## src/rtl/xpmwrap_spram_arb_pkg.sv

```systemverilog
// Shared types for the single-port RAM arbiter: FSM states, read-tag record
// and the helper that sizes requester ids.
package xpmwrap_spram_arb_pkg;

    // Widest id the tag record carries (NUM_REQ is at most 8).
    localparam int TAG_ID_W = 3;

    function automatic int tag_width(input int n);
        return (n <= 2) ? 1 : $clog2(n);
    endfunction

    typedef enum logic [1:0] {
        CLEAR,
        DRAIN,
        ARB
    } state_t;

    typedef struct packed {
        logic                valid;
        logic [TAG_ID_W-1:0] id;
    } tag_t;

endpackage

```

## src/rtl/xpmwrap_rr_arb.sv

```systemverilog
// Round-robin grant logic with its own pointer register; the pointer moves
// one past the winner after every grant and holds when nothing is granted.
module xpmwrap_rr_arb
    import xpmwrap_spram_arb_pkg::*;
#(
    parameter  int NUM_REQ = 2,
    localparam int TW      = tag_width(NUM_REQ)
) (
    input  logic               clk,
    input  logic               rst,
    input  logic               en,
    input  logic [NUM_REQ-1:0] req,
    output logic [NUM_REQ-1:0] grant,
    output logic [TW-1:0]      grant_id,
    output logic               grant_valid
);

    logic [TW-1:0] ptr_q;
    logic [TW:0]   idx_sum;
    logic [TW-1:0] idx;

    // Scan from the pointer upward, wrapping modulo NUM_REQ (which need not be a power of two).
    always_comb begin
        grant       = '0;
        grant_id    = '0;
        grant_valid = 1'b0;
        idx_sum     = '0;
        idx         = '0;
        for (int k = 0; k < NUM_REQ; k++) begin
            idx_sum = {1'b0, ptr_q} + (TW+1)'(k);
            if (idx_sum >= (TW+1)'(NUM_REQ)) begin
                idx_sum = idx_sum - (TW+1)'(NUM_REQ);
            end
            idx = idx_sum[TW-1:0];
            if (en && !grant_valid && req[idx]) begin
                grant_valid = 1'b1;
                grant_id    = idx;
                grant[idx]  = 1'b1;
            end
        end
    end

    always_ff @(posedge clk) begin
        if (rst) begin
            ptr_q <= '0;
        end else if (grant_valid) begin
            ptr_q <= (grant_id == TW'(NUM_REQ - 1)) ? '0 : grant_id + TW'(1);
        end
    end

endmodule

```

## src/rtl/xpmwrap_spram_arb.sv

```systemverilog
// Shares one single-port RAM between NUM_REQ requesters: clears the RAM after
// reset, then grants one access per cycle and routes read data back by tag.
module xpmwrap_spram_arb
    import xpmwrap_spram_arb_pkg::*;
#(
    parameter int                    NUM_REQ    = 2,
    parameter int                    ADDR_WIDTH = 6,
    parameter int                    DATA_WIDTH = 32,
    parameter int                    RD_LATENCY = 2,
    parameter logic [DATA_WIDTH-1:0] INIT_VALUE = '0
) (
    input  logic                            clka,
    input  logic                            rsta,
    input  logic [NUM_REQ-1:0]              req_valid,
    output logic [NUM_REQ-1:0]              req_ready,
    input  logic [NUM_REQ-1:0]              req_we,
    input  logic [NUM_REQ*ADDR_WIDTH-1:0]   req_addr,
    input  logic [NUM_REQ*DATA_WIDTH-1:0]   req_wdata,
    output logic [NUM_REQ-1:0]              rsp_valid,
    output logic [DATA_WIDTH-1:0]           rsp_rdata,
    output logic                            init_done,
    output logic                            ram_ena,
    output logic                            ram_wea,
    output logic [ADDR_WIDTH-1:0]           ram_addra,
    output logic [DATA_WIDTH-1:0]           ram_dina,
    output logic                            ram_regcea,
    input  logic [DATA_WIDTH-1:0]           ram_douta
);

    localparam int                  TW       = tag_width(NUM_REQ);
    localparam int                  DW       = $clog2(RD_LATENCY + 1);
    localparam logic [ADDR_WIDTH:0] CLR_LAST = {1'b0, {ADDR_WIDTH{1'b1}}};

    state_t              state_q, state_d;
    logic [ADDR_WIDTH:0] clr_q, clr_d;
    logic [DW-1:0]       drain_q, drain_d;
    logic                arb_en;
    logic [NUM_REQ-1:0]  grant;
    logic [TW-1:0]       grant_id;
    logic                grant_valid;
    tag_t                push;
    tag_t                tail;
    tag_t                tag_q [RD_LATENCY];

    assign arb_en     = !rsta && (state_q == ARB);
    assign init_done  = arb_en;
    assign req_ready  = grant;
    assign ram_regcea = 1'b1;
    assign rsp_rdata  = ram_douta;

    xpmwrap_rr_arb #(
        .NUM_REQ (NUM_REQ)
    ) u_arb (
        .clk         (clka),
        .rst         (rsta),
        .en          (arb_en),
        .req         (req_valid),
        .grant       (grant),
        .grant_id    (grant_id),
        .grant_valid (grant_valid)
    );

    always_ff @(posedge clka) begin
        if (rsta) begin
            state_q <= CLEAR;
            clr_q   <= '0;
            drain_q <= '0;
        end else begin
            state_q <= state_d;
            clr_q   <= clr_d;
            drain_q <= drain_d;
        end
    end

    // DRAIN lets the last clear writes settle before anyone can read.
    always_comb begin
        state_d = state_q;
        clr_d   = clr_q;
        drain_d = drain_q;
        case (state_q)
            CLEAR: begin
                clr_d = clr_q + 1'b1;
                if (clr_q == CLR_LAST) begin
                    state_d = DRAIN;
                    drain_d = '0;
                end
            end
            DRAIN: begin
                if (drain_q == DW'(RD_LATENCY - 1)) begin
                    state_d = ARB;
                end else begin
                    drain_d = drain_q + 1'b1;
                end
            end
            ARB:     state_d = ARB;
            default: state_d = CLEAR;
        endcase
    end

    always_comb begin
        ram_ena   = 1'b0;
        ram_wea   = 1'b0;
        ram_addra = '0;
        ram_dina  = INIT_VALUE;
        if (!rsta) begin
            case (state_q)
                CLEAR: begin
                    ram_ena   = 1'b1;
                    ram_wea   = 1'b1;
                    ram_addra = clr_q[ADDR_WIDTH-1:0];
                end
                ARB: begin
                    if (grant_valid) begin
                        ram_ena   = 1'b1;
                        ram_wea   = req_we[grant_id];
                        ram_addra = req_addr[int'(grant_id)*ADDR_WIDTH +: ADDR_WIDTH];
                        ram_dina  = req_wdata[int'(grant_id)*DATA_WIDTH +: DATA_WIDTH];
                    end
                end
                default: ;
            endcase
        end
    end

    // Each slot of the tag pipe lines up with one stage of the RAM read path.
    always_comb begin
        push.valid = grant_valid && !req_we[grant_id];
        push.id    = TAG_ID_W'(grant_id);
    end

    always_ff @(posedge clka) begin
        if (rsta) begin
            for (int i = 0; i < RD_LATENCY; i++) begin
                tag_q[i] <= '0;
            end
        end else begin
            tag_q[0] <= push;
            for (int i = 1; i < RD_LATENCY; i++) begin
                tag_q[i] <= tag_q[i-1];
            end
        end
    end

    assign tail = tag_q[RD_LATENCY-1];

    always_comb begin
        rsp_valid = '0;
        for (int i = 0; i < NUM_REQ; i++) begin
            rsp_valid[i] = !rsta && tail.valid && (tail.id == TAG_ID_W'(i));
        end
    end

endmodule

```

## config.mk

```make
export PLATFORM = asap7
export DESIGN_NAME = xpmwrap_spram_arb
export DESIGN_NICKNAME = d
export VERILOG_FILES = /design/src/rtl/xpmwrap_spram_arb_pkg.sv /design/src/rtl/xpmwrap_rr_arb.sv /design/src/rtl/xpmwrap_spram_arb.sv
export SDC_FILE = /design/constraint.sdc
export NUM_CORES = 1
export LEC_CHECK = 0
export BUFFER_PORTS_ARGS = -buffer_cell BUFx4_ASAP7_75t_R
export CAP_MARGIN = 20
export CORE_MARGIN = 2
export CORE_UTILIZATION = 35
export CORNER = BC
export CTS_CLUSTER_SIZE = 8
export DETAILED_ROUTE_END_ITERATION = 7
export GPL_TIMING_DRIVEN = 1
export HOLD_SLACK_MARGIN = 8.0
export PLACE_DENSITY = 0.85
export SETUP_SLACK_MARGIN = 15.0
export SLEW_MARGIN = 10
export SYNTH_ARGS = -nofsm -noshare
export SYNTH_HDL_FRONTEND = slang
export SYNTH_SLANG_ARGS = --single-unit
```

## constraint.sdc

```tcl
# times in ps, capacitances in fF
create_clock -name clka -period 188 [get_ports clka]
set_input_delay 9.4 -clock clka [delete_from_list [all_inputs] [get_ports clka]]
set_output_delay 9.4 -clock clka [all_outputs]
set_load 0.5 [all_outputs]
```

==> results of run 1 <==
==> power groups by stage <==
stage / Clock, mW / Combinational, mW / Sequential, mW
global route: 0.0733 / 0.104 / 0.133
detailed placement: 0 / 0.0978 / 0.138
global placement: 0 / 0.0969 / 0.137
finish: 0.0673 / 0.101 / 0.133
floorplan: 0 / 0.0438 / 0.138
CTS: 0.0687 / 0.100 / 0.133
==> registers in the layout, summed over array words and instances, names as in the netlist <==
signal,flops
state_q,2
drain_q,2
u_arb.ptr_q,1
tag_q,4
clr_q,7
==> Yosys cell counts <==
cell type / n
AND2x2: 74
BUFx2: 43
AO21x1: 39
INVx1: 20
DFFHQNx1: 16
AND3x1: 9
OR3x1: 7
AO32x2: 5
NAND2x1: 4
NOR2x1: 4
OA211x2: 3
XNOR2x2: 3
AO32x1: 2
BUFx3: 2
BUFx6f: 2
OA21x2: 2
OR2x2: 2
OR5x1: 2
AND4x1: 1
AOI21x1: 1
BUFx4f: 1
INVx2: 1
NAND2x2: 1
OAI21x1: 1
TIEHIx1: 1
==> cell type report <==
class                   instances  area [um2]  share of cell area (%)
multi-input cells             160        15.1                    38.9
tie cells                       1      0.0437                   0.112
repair buffers                152        16.0                    41.2
inverters                      21       0.962                    2.47
clock buffers                   4       0.292                   0.750
flip-flops and latches         16        4.69                    12.1
well taps                      60        1.75                    4.50
==> routing by layer <==
layer,vias up,track usage (%),share of wire (%)
M5,12,4.91,13
M7,-,0,0
M2,1159,13.3,33
M3,210,10.8,37
M4,116,3.78,17
M1,976,-,-
M6,0,0.246,0.11
==> through the flow <==
step           TNS, ps  utilization (%)  area, um2  total power [mW]  worst slack (ps)
3_5_place_dp      -134             55.4       36.8             0.235             -6.07
4_1_cts          -1425             57.7       38.3             0.301             -38.0
6_report         -1386             58.5       38.9             0.301             -37.3
2_1_floorplan        0                -       24.2             0.181              3.46
5_1_grt          -1769             58.5       38.9             0.310             -47.1
3_3_place_gp     -58.0             55.4       36.8             0.234             -3.82
==> cell families (layout without fill, tap and decap cells) <==
| family | after synthesis | in the layout |
|---|---|---|
| xor+xnor | 3 | 3 |
| simple gates | 104 | 104 |
| buf+inv | 69 | 177 |
| other cells | 1 | 1 |
| flops | 16 | 16 |
| compound gates | 53 | 53 |
==> cells in the final DEF, fill, tap and decap left out <==
cell        n
AND2x2     68
AND2x4      6
AND3x1      9
AND4x1      1
AO21x1     39
AO32x1      2
AO32x2      5
AOI21x1     1
BUFx12f     1
BUFx2       6
BUFx3      14
BUFx4     120
BUFx4f      2
BUFx6f     13
DFFHQNx1   14
DFFHQNx2    2
INVx1      18
INVx2       3
NAND2x1     4
NAND2x2     1
NOR2x1      4
OA211x2     3
OA21x2      2
OAI21x1     1
OR2x2       2
OR3x1       7
OR5x1       2
TIEHIx1     1
XNOR2x2     3
==> tightest hold or removal path: cells and delay by family <==
family | cells | cell delay [ps]
buffers and inverters | 3 | 35
AND/OR/NAND/NOR | 1 | 12
==> repair_timing <==
action | 4_1_cts | 5_1_grt
endpoints found under the hold margin | 4 | 0
endpoints found under the setup margin | 45 | 46
cloned | 1 | 0
hold buffers | 2 | 0
setup buffers | 1 | 4
pin swaps | 12 | 4
resized for setup | 26 | 7
==> path summary, 6_finish.rpt <==
kind | startpoint | endpoint | slack, ps | cells after the start
worst max-delay path | u_arb.ptr_q | ram_addra[4] | -37 | 8
worst min-delay path | rsta | state_q[1] | 13 | 4
worst max register to register | state_q[1] | drain_q[0] | 2 | 7
worst min register to register | tag_q[0][3] | tag_q[0][7] | 33 | 1
==> reports/qor.csv, run 1 <==
metric,value,unit
drive_gt1_share,70.9,%
clkPwrFrac,22.4,%
cts_sinks,16,
relSlewSlack,88.5,%
period_share,120,%
syn_area_per_cell,0.0982,um2
ys_top_cells_by_area,"AND2x2, DFFHQNx1, AO21x1, BUFx2, INVx1",
p_leak,31.1,nW
synth_xor_area_share,1.99,%
yosysWarnings,1,
m3_wirelength,322,um
vdd_drop_max,2470,uV
dr.pass1.iters,3,
yosysUniqueCellTypes,25,
hold_ws,13.0,ps
swShare,21.8,%
boundaryPins,192,
nFillCells,383,
critPathKind,reg2out,
yosys.area_share.adder,0,%
fin_skew,3.35,ps
synthSimpleGateAreaFrac,38.2,%
dp.cells,402,
wl_m4,144,um
worstHoldPathType,in2reg,
slew_violations,0,
status,"finished, violations left",
cts_root_buf,BUFx2,
setup_viol,39,
crit_path_cell_trace,AND2x2 > OR5x1 > INVx2 > BUFx6f > AND2x4 > AO21x1 > AO32x2 > BUFx6f,
layout_setup_ws,-37.3,ps
area_delta_synth_final,61.0,%
p_int,0.235,mW
die_area,151,um2
power_density,7730,nW/um2
cpMostUsedCell,BUFx6f,
yosysSeqAreaShare,19.3,%
synth_comb_area_leader,simple AND/OR/NAND/NOR gates,
cts.path.max_buffers,2,
synth_cells,246,
first_iter_violations,91,
p_sw,0.0655,mW
required,179,ps
path_clk_slew,21,ps
grt_max_degree,33,
cts_tree,done,
ys_ff_latch,16,
syn-num-nets,360,
gp_congestion,0.539,
worstPathArrival,216,ps
wl_m2,289,um
period_needed,225,ps
crit_buf_inv,3,
slowest_stage,DFFHQNx1,
rsz0062_at_grt,yes,
grt_pass1_wl,1.27,mm
combPwrFrac,33.6,%
worstSetupEndpointType,output pin,
violations,negative setup slack,
core-area,66.5,um2
critical_path.top_delay_family,simple AND/OR/NAND/NOR gates,
worst_pin_slew,36.8,ps
nNetsFinal,469,
fmax,4.44,GHz
finalHoldViolCount,0,
insertion_delay,32,ps
track_usage,6.61,%
die_height,12.3,um
syn-cell-area,24.2,um2
gr-total-overflow,0,
grt_pass1_vias,2419,
synth_top_area_share,26.8,%
vias,2473,
wl,871,um
yosysTopAreaCell,AND2x2,
startpoint_type,flop,
post-dp-hpwl,740,um
die-width,12.3,um
ant_nets,0,
max-cap-violations,0,
rows,30,
synth_compound_area_share,21.1,%
path_max_fanout,6,
start_util,36.3,%
final_cell_count_no_fill,414,
p_seq_share,44.1,%
h-tree-depth,1,
slowest_delay,40,ps
antenna_cells,0,
numPortBuffers,126,
cts_buffers,3,
vias_per_cell,5.97,
wl_per_cell,2.10,um
route.detailed.drc,0,
Power figures use the tool's default switching activity.
==> inputs of run 2 (changes only) <==
- CORE_ASPECT_RATIO: unset -> 0.9
==> run 2 against run 1 <==
  * The run still ends with negative setup slack unresolved
  * Wire length fell by 1.4%
  * Hold slack got worse by 3.4 ps
  * Total power rose by 3.2%
  * Sequential cell count did not move
  * Final area rose by 3.9%
  * Cell count rose by 0.24%
  * Sequential share of layout area fell by 0.45 points
  * First-iteration DRC count fell by 33%
  * Non-clock buffer count rose by 5
  * Combinational power barely moved
  * Critical path type unchanged
  * Critical endpoint is now ram_addra[1]
  * Largest cell class unchanged
  * Highest routed layer unchanged
==> reports/qor.csv, run 2 (synthesized netlist as in run 1, its figures left out) <==
metric,value,unit,change
vias_per_cell,5.89,,was 5.97
ant_nets,0,,unchanged
gr-total-overflow,0,,unchanged
critical_path.top_delay_family,simple AND/OR/NAND/NOR gates,,unchanged
cts_buffers,3,,unchanged
period_needed,233,ps,was 225 ps
area_delta_synth_final,67.2,%,was 61.0%
h-tree-depth,1,,unchanged
grt_pass1_vias,2487,,"was 2,419"
cts_tree,done,,unchanged
cts.path.max_buffers,2,,unchanged
hold_ws,9.70,ps,was 13.0 ps
grt_max_degree,20,,was 33
vias,2445,,"was 2,473"
final_cell_mix,"BUFx4, AND2x2, AO21x1",,unchanged
die_area,152,um2,was 151 um2
required,179,ps,about the same
antenna_cells,0,,unchanged
p_leak,34.0,nW,was 31.1 nW
reg2reg_to,drain_q[0],,unchanged
critPathKind,reg2out,,unchanged
power_density,7690,nW/um2,was 7730 nW/um2
fmax,4.30,GHz,was 4.44 GHz
p_sw,0.0703,mW,was 0.0655 mW
slew_violations,0,,unchanged
stdcell_area,40.4,um2,was 38.9 um2
swShare,22.6,%,was 21.8%
place_area,37.1,um2,was 36.8 um2
vdd_drop_max,2890,uV,was 2470 uV
cpMostUsedCell,BUFx6f,,unchanged
combPwrFrac,32.3,%,was 33.6%
timing.rr.start,state_q[0],,was state_q[1]
die_height,11.9,um,was 12.3 um
max-cap-violations,0,,unchanged
endpoint,ram_addra[1],,was ram_addra[4]
wl,859,um,was 871 um
rows,28,,was 30
layout_setup_ws,-44.6,ps,was -37.3 ps
period_share,124,%,was 120%
start_util,36.8,%,was 36.3%
insertion_delay,33,ps,was 32 ps
worstSetupEndpointType,output pin,,unchanged
route.detailed.drc,0,,unchanged
setup_tns,-1628,ps,was -1386 ps
worstHoldPathType,in2reg,,unchanged
startpoint_type,flop,,unchanged
first_iter_violations,61,,was 91
cts_root_buf,BUFx2,,unchanged
die-width,12.8,um,was 12.3 um
crit_cells,8,,unchanged
dr.pass1.iters,4,,was 3
largest_reg_flops,7,,unchanged
gp_congestion,0.541,,was 0.539
final_common_cell,BUFx4,,unchanged
worst_pin_slew,33.5,ps,was 36.8 ps
top_regs,"clr_q x7, tag_q x4",,unchanged
p_seq_share,42.8,%,was 44.1%
p_int,0.240,mW,was 0.235 mW
path_clk_slew,21,ps,about the same
setup_viol,44,,was 39
post-dp-hpwl,705,um,was 740 um
boundaryPins,192,,unchanged
nNetsFinal,474,,was 469
drive_gt1_share,71.3,%,was 70.9%
worst_r2r_path_depth,8,,was 7
fin_skew,1.92,ps,was 3.35 ps
numPortBuffers,126,,unchanged
worstPathArrival,223,ps,was 216 ps
relSlewSlack,89.5,%,was 88.5%
path_max_fanout,7,,was 6
grt_pass1_wl,1.27,mm,about the same
cts_sinks,16,,unchanged
track_usage,6.62,%,was 6.61%
nFillCells,359,,was 383
wl_per_cell,2.07,um,was 2.10 um
violations,negative setup slack,,unchanged
crit_path_cell_trace,AND2x2 > OR5x1 > INVx3 > BUFx6f > AND2x4 > AO21x1 > AO32x2 > BUFx6f,,was AND2x2 > OR5x1 > INVx2 > BUFx6f > AND2x4 > AO21x1 > AO32x2 > BUFx6f
slowest_delay,40,ps,about the same
startpoint,u_arb.ptr_q,,unchanged
status,"finished, violations left",,unchanged
finalHoldViolCount,0,,unchanged
rsz0062_at_grt,yes,,unchanged
regToRegSetupSlack,-7,ps,was 2 ps
crit_buf_inv,3,,unchanged
largest-register,clr_q,,unchanged
core-area,65.7,um2,was 66.5 um2
clkPwrFrac,24.9,%,was 22.4%
slowest_stage,DFFHQNx1,,unchanged
-- run 2: through the flow --
stage | setup WS (ps) | cells | power, mW | util (%)
floorplan | 3.46 | 246 | 0.181 | -
global placement | -5.22 | 400 | 0.233 | 56.4
detailed placement | -7.55 | 400 | 0.234 | 56.4
CTS | -43.5 | 410 | 0.308 | 59.9
global route | -51.5 | 415 | 0.319 | 61.5
finish | -44.6 | 415 | 0.311 | 61.5
-- run 2: per-layer routing --
layer  wire (um)  up-vias  share of wire, %  GRT usage (%)
M1             -      986                 -              -
M2           259     1132                30           11.1
M3           364      207                42           12.2
M4           138      106                16           5.09
M5            91       14                11           4.24
M6             4        0              0.47          0.363
M7             0        -                 0              0
-- run 2: how the worst min path moves through the flow --
stage                               to  slack, ps  cells past startpoint         start
after global placement    rsp_rdata[0]         19                      0  ram_douta[0]
after floorplan            tag_q[0][4]         17                      2          rsta
after global routing       tag_q[0][3]         10                      4     req_we[0]
final                      tag_q[0][3]         10                      4     req_we[0]
after detailed placement  rsp_rdata[0]         19                      0  ram_douta[0]
after CTS                  tag_q[0][3]         10                      4     req_we[0]
-- run 2: final cells by class --
| class | count | area (um2) | area share, % |
|---|---|---|---|
| Clock buffer | 4 | 0.335 | 0.830 |
| Sequential cell | 16 | 4.69 | 11.6 |
| Tie cell | 1 | 0.0437 | 0.108 |
| Timing Repair Buffer | 157 | 17.0 | 42.0 |
| Inverter | 21 | 0.962 | 2.38 |
| Tap cell | 56 | 1.63 | 4.04 |
| Multi-Input combinational cell | 160 | 15.8 | 39.0 |
-- run 2: worst register-to-register path, delay by kind of cell (launching register included) --
kind | cells | stage delay, ps
AO/OA/AOI/OAI | 1 | 24
buffers and inverters | 3 | 41
flip-flops | 1 | 46
AND/OR/NAND/NOR | 4 | 87
-- run 2: what timing repair did --
item,4_1_cts,5_1_grt
endpoints found under the setup margin,41,48
cloned,3,0
setup buffers,2,5
hold buffers,1,0
endpoints found under the hold margin,3,0
pin swaps,24,10
gates resized for setup,46,14
-- run 2: power by group through the flow --
stage | sequential [mW] | clock (mW) | combinational [mW]
finish | 0.133 | 0.0774 | 0.100
global route | 0.133 | 0.0816 | 0.104
CTS | 0.133 | 0.0766 | 0.0989
detailed placement | 0.138 | 0 | 0.0960
global placement | 0.138 | 0 | 0.0951
floorplan | 0.138 | 0 | 0.0438
==> inputs of run 3 (changes only) <==
==> constraint.sdc (replaced) <==
# times in ps, capacitances in fF
create_clock -name clka -period 188 [get_ports clka]
set_input_delay 28.2 -clock clka [delete_from_list [all_inputs] [get_ports clka]]
set_output_delay 28.2 -clock clka [all_outputs]
set_load 0.5 [all_outputs]
==> run 3 against run 2 <==
  * The flow still finishes with violations (negative setup slack)
  * Total power increased by 0.61%
  * Sequential cell count is the same
  * Global-route usage down 0.12 points
  * Utilization rose by 0.35 points
  * Sequential share of layout area decreased by 0.067 points
  * Highest routed layer unchanged
  * Register-to-register slack better by 5 ps
  * Via count is 1.4% higher
  * Critical endpoint is now ram_dina[0]
  * First-iteration DRC count is 39% lower
  * Clock skew increased by 0.80 ps
  * Cell count rose by 0.48%
==> reports/qor.csv, run 3 (synthesized netlist as in run 1, its figures left out) <==
metric,value,unit,change
status,"finished, violations left",,unchanged
violations,negative setup slack,,unchanged
worstSetupEndpointType,output pin,,unchanged
reg2reg_to,drain_q[0],,unchanged
largest-register,clr_q,,unchanged
dr.pass1.iters,3,,was 4
cts_root_buf,BUFx2,,unchanged
worst_pin_slew,34.0,ps,was 33.5 ps
slowest_stage,DFFHQNx1,,unchanged
crit_buf_inv,3,,unchanged
hp-start,rsta,,was req_we[0]
grt_pass1_wl,1.27,mm,about the same
largest_reg_flops,7,,unchanged
multi_input_area,15.6,um2,was 15.8 um2
die_area,152,um2,unchanged
gr-total-overflow,0,,unchanged
hold_buffers,0,,was 1
rsz0062_at_grt,yes,,unchanged
holdPathEnd,tag_q[0][7],,was tag_q[0][3]
setup_tns,-2493,ps,was -1628 ps
final_cell_mix,"BUFx4, AND2x2, AO21x1",,unchanged
insertion_delay,33,ps,about the same
final_common_cell,BUFx4,,unchanged
route.detailed.drc,0,,unchanged
boundaryPins,192,,unchanged
slew_violations,0,,unchanged
startpoint_type,flop,,unchanged
critPathKind,reg2out,,unchanged
nNetsFinal,476,,was 474
p_leak,34.0,nW,about the same
area_delta_synth_final,68.2,%,was 67.2%
period_share,135,%,was 124%
worstPathArrival,226,ps,was 223 ps
layout_setup_ws,-66.2,ps,was -44.6 ps
critical_path.top_delay_family,simple AND/OR/NAND/NOR gates,,unchanged
worstHoldPathType,in2reg,,unchanged
cts_tree,done,,unchanged
vias_per_cell,5.94,,was 5.89
dp_slack,-35.7,ps,was -7.55 ps
grt_pass1_vias,2498,,"was 2,487"
first_iter_violations,37,,was 61
cts_buffers,3,,unchanged
period_needed,254,ps,was 233 ps
stdcell_area,40.6,um2,was 40.4 um2
setup_viol,43,,was 44
wl,839,um,was 859 um
gp_congestion,0.537,,was 0.541
finalHoldViolCount,0,,unchanged
post-dp-hpwl,705,um,unchanged
power_density,7690,nW/um2,about the same
wl_per_cell,2.01,um,was 2.07 um
relSlewSlack,89.4,%,was 89.5%
path_max_fanout,19,,was 7
fmax,3.93,GHz,was 4.30 GHz
slowest_delay,42,ps,was 40 ps
start_util,36.8,%,unchanged
rows,28,,unchanged
cts.path.max_buffers,2,,unchanged
cpMostUsedCell,AND2x2,,was BUFx6f
whs_path_depth,3,,was 4
max-cap-violations,0,,unchanged
track_usage,6.50,%,was 6.62%
core-area,65.7,um2,unchanged
die-width,12.8,um,unchanged
path_clk_slew,20,ps,was 21 ps
h-tree-depth,1,,unchanged
crit_path_cell_trace,AND2x2 > OR5x1 > BUFx3 > BUFx6f > AO21x1 > AND2x2 > BUFx4,,was AND2x2 > OR5x1 > INVx3 > BUFx6f > AND2x4 > AO21x1 > AO32x2 > BUFx6f
vias,2479,,"was 2,445"
regToRegSetupSlack,-2,ps,was -7 ps
vdd_drop_max,2300,uV,was 2890 uV
antenna_cells,0,,unchanged
numPortBuffers,126,,unchanged
timing.rr.start,state_q[0],,unchanged
required,160,ps,was 179 ps
grt_max_degree,22,,was 20
fin_skew,2.72,ps,was 1.92 ps
drive_gt1_share,71.2,%,was 71.3%
place_area,36.7,um2,was 37.1 um2
top_regs,"clr_q x7, tag_q x4",,unchanged
die_height,11.9,um,unchanged
worst_r2r_path_depth,8,,unchanged
regArea,4.69,um2,unchanged
cts_sinks,16,,unchanged
nFillCells,365,,was 359
ant_nets,0,,unchanged
run 3: report_power, final:
part / internal [mW] / switching (mW) / total, mW
clock: 0.0344 / 0.0428 / 0.0772
sequential: 0.130 / 0.00277 / 0.133
combinational: 0.0779 / 0.0246 / 0.102
total: 0.242 / 0.0701 / 0.313
run 3: repair_timing:
item	CTS	global route
cloned	3	1
setup buffers	5	6
pin swaps	16	10
endpoints found under the setup margin	46	52
resized for setup	47	23
run 3: worst min-delay path, cell delays in order:
cell and delay, ps:
BUFx4 15, BUFx3 16, NOR2x1 7
run 3: per-stage QoR:
step | power [mW] | utilization, % | instances | hold WS, ps
floorplan | 0.181 | - | 246 | 32.6
global placement | 0.233 | 55.9 | 398 | 33.2
detailed placement | 0.234 | 55.9 | 398 | 33.8
CTS | 0.308 | 59.6 | 410 | 18.7
global route | 0.321 | 61.8 | 417 | 20.4
finish | 0.313 | 61.8 | 417 | 20.8
run 3: worst max path at each step:
stage	startpoint	end	slack [ps]	cells after the start
2_1_floorplan	state_q[0]	ram_wea	-15	7
3_3_place_gp	req_valid[0]	ram_wea	-35	9
3_5_place_dp	req_valid[0]	ram_wea	-36	9
4_1_cts	u_arb.ptr_q	ram_addra[0]	-64	7
5_1_grt	u_arb.ptr_q	ram_dina[0]	-72	7
6_report	u_arb.ptr_q	ram_dina[0]	-66	7
run 3: area by class of cell:
class	instances	area share [%]
clock buffers	4	0.825
inverters	21	2.37
repair buffers	159	42.6
tie cells	1	0.108
flip-flops and latches	16	11.6
well taps	56	4.02
multi-input cells	160	38.5
run 3: layer usage:
layer / global-route usage [%] / vias to the layer above / wire [um]
M1: - / 990 / -
M2: 11.2 / 1162 / 262
M3: 12.3 / 206 / 353
M4: 4.39 / 111 / 130
M5: 4.11 / 10 / 89
M6: 0.242 / 0 / 2
M7: 0 / - / 0
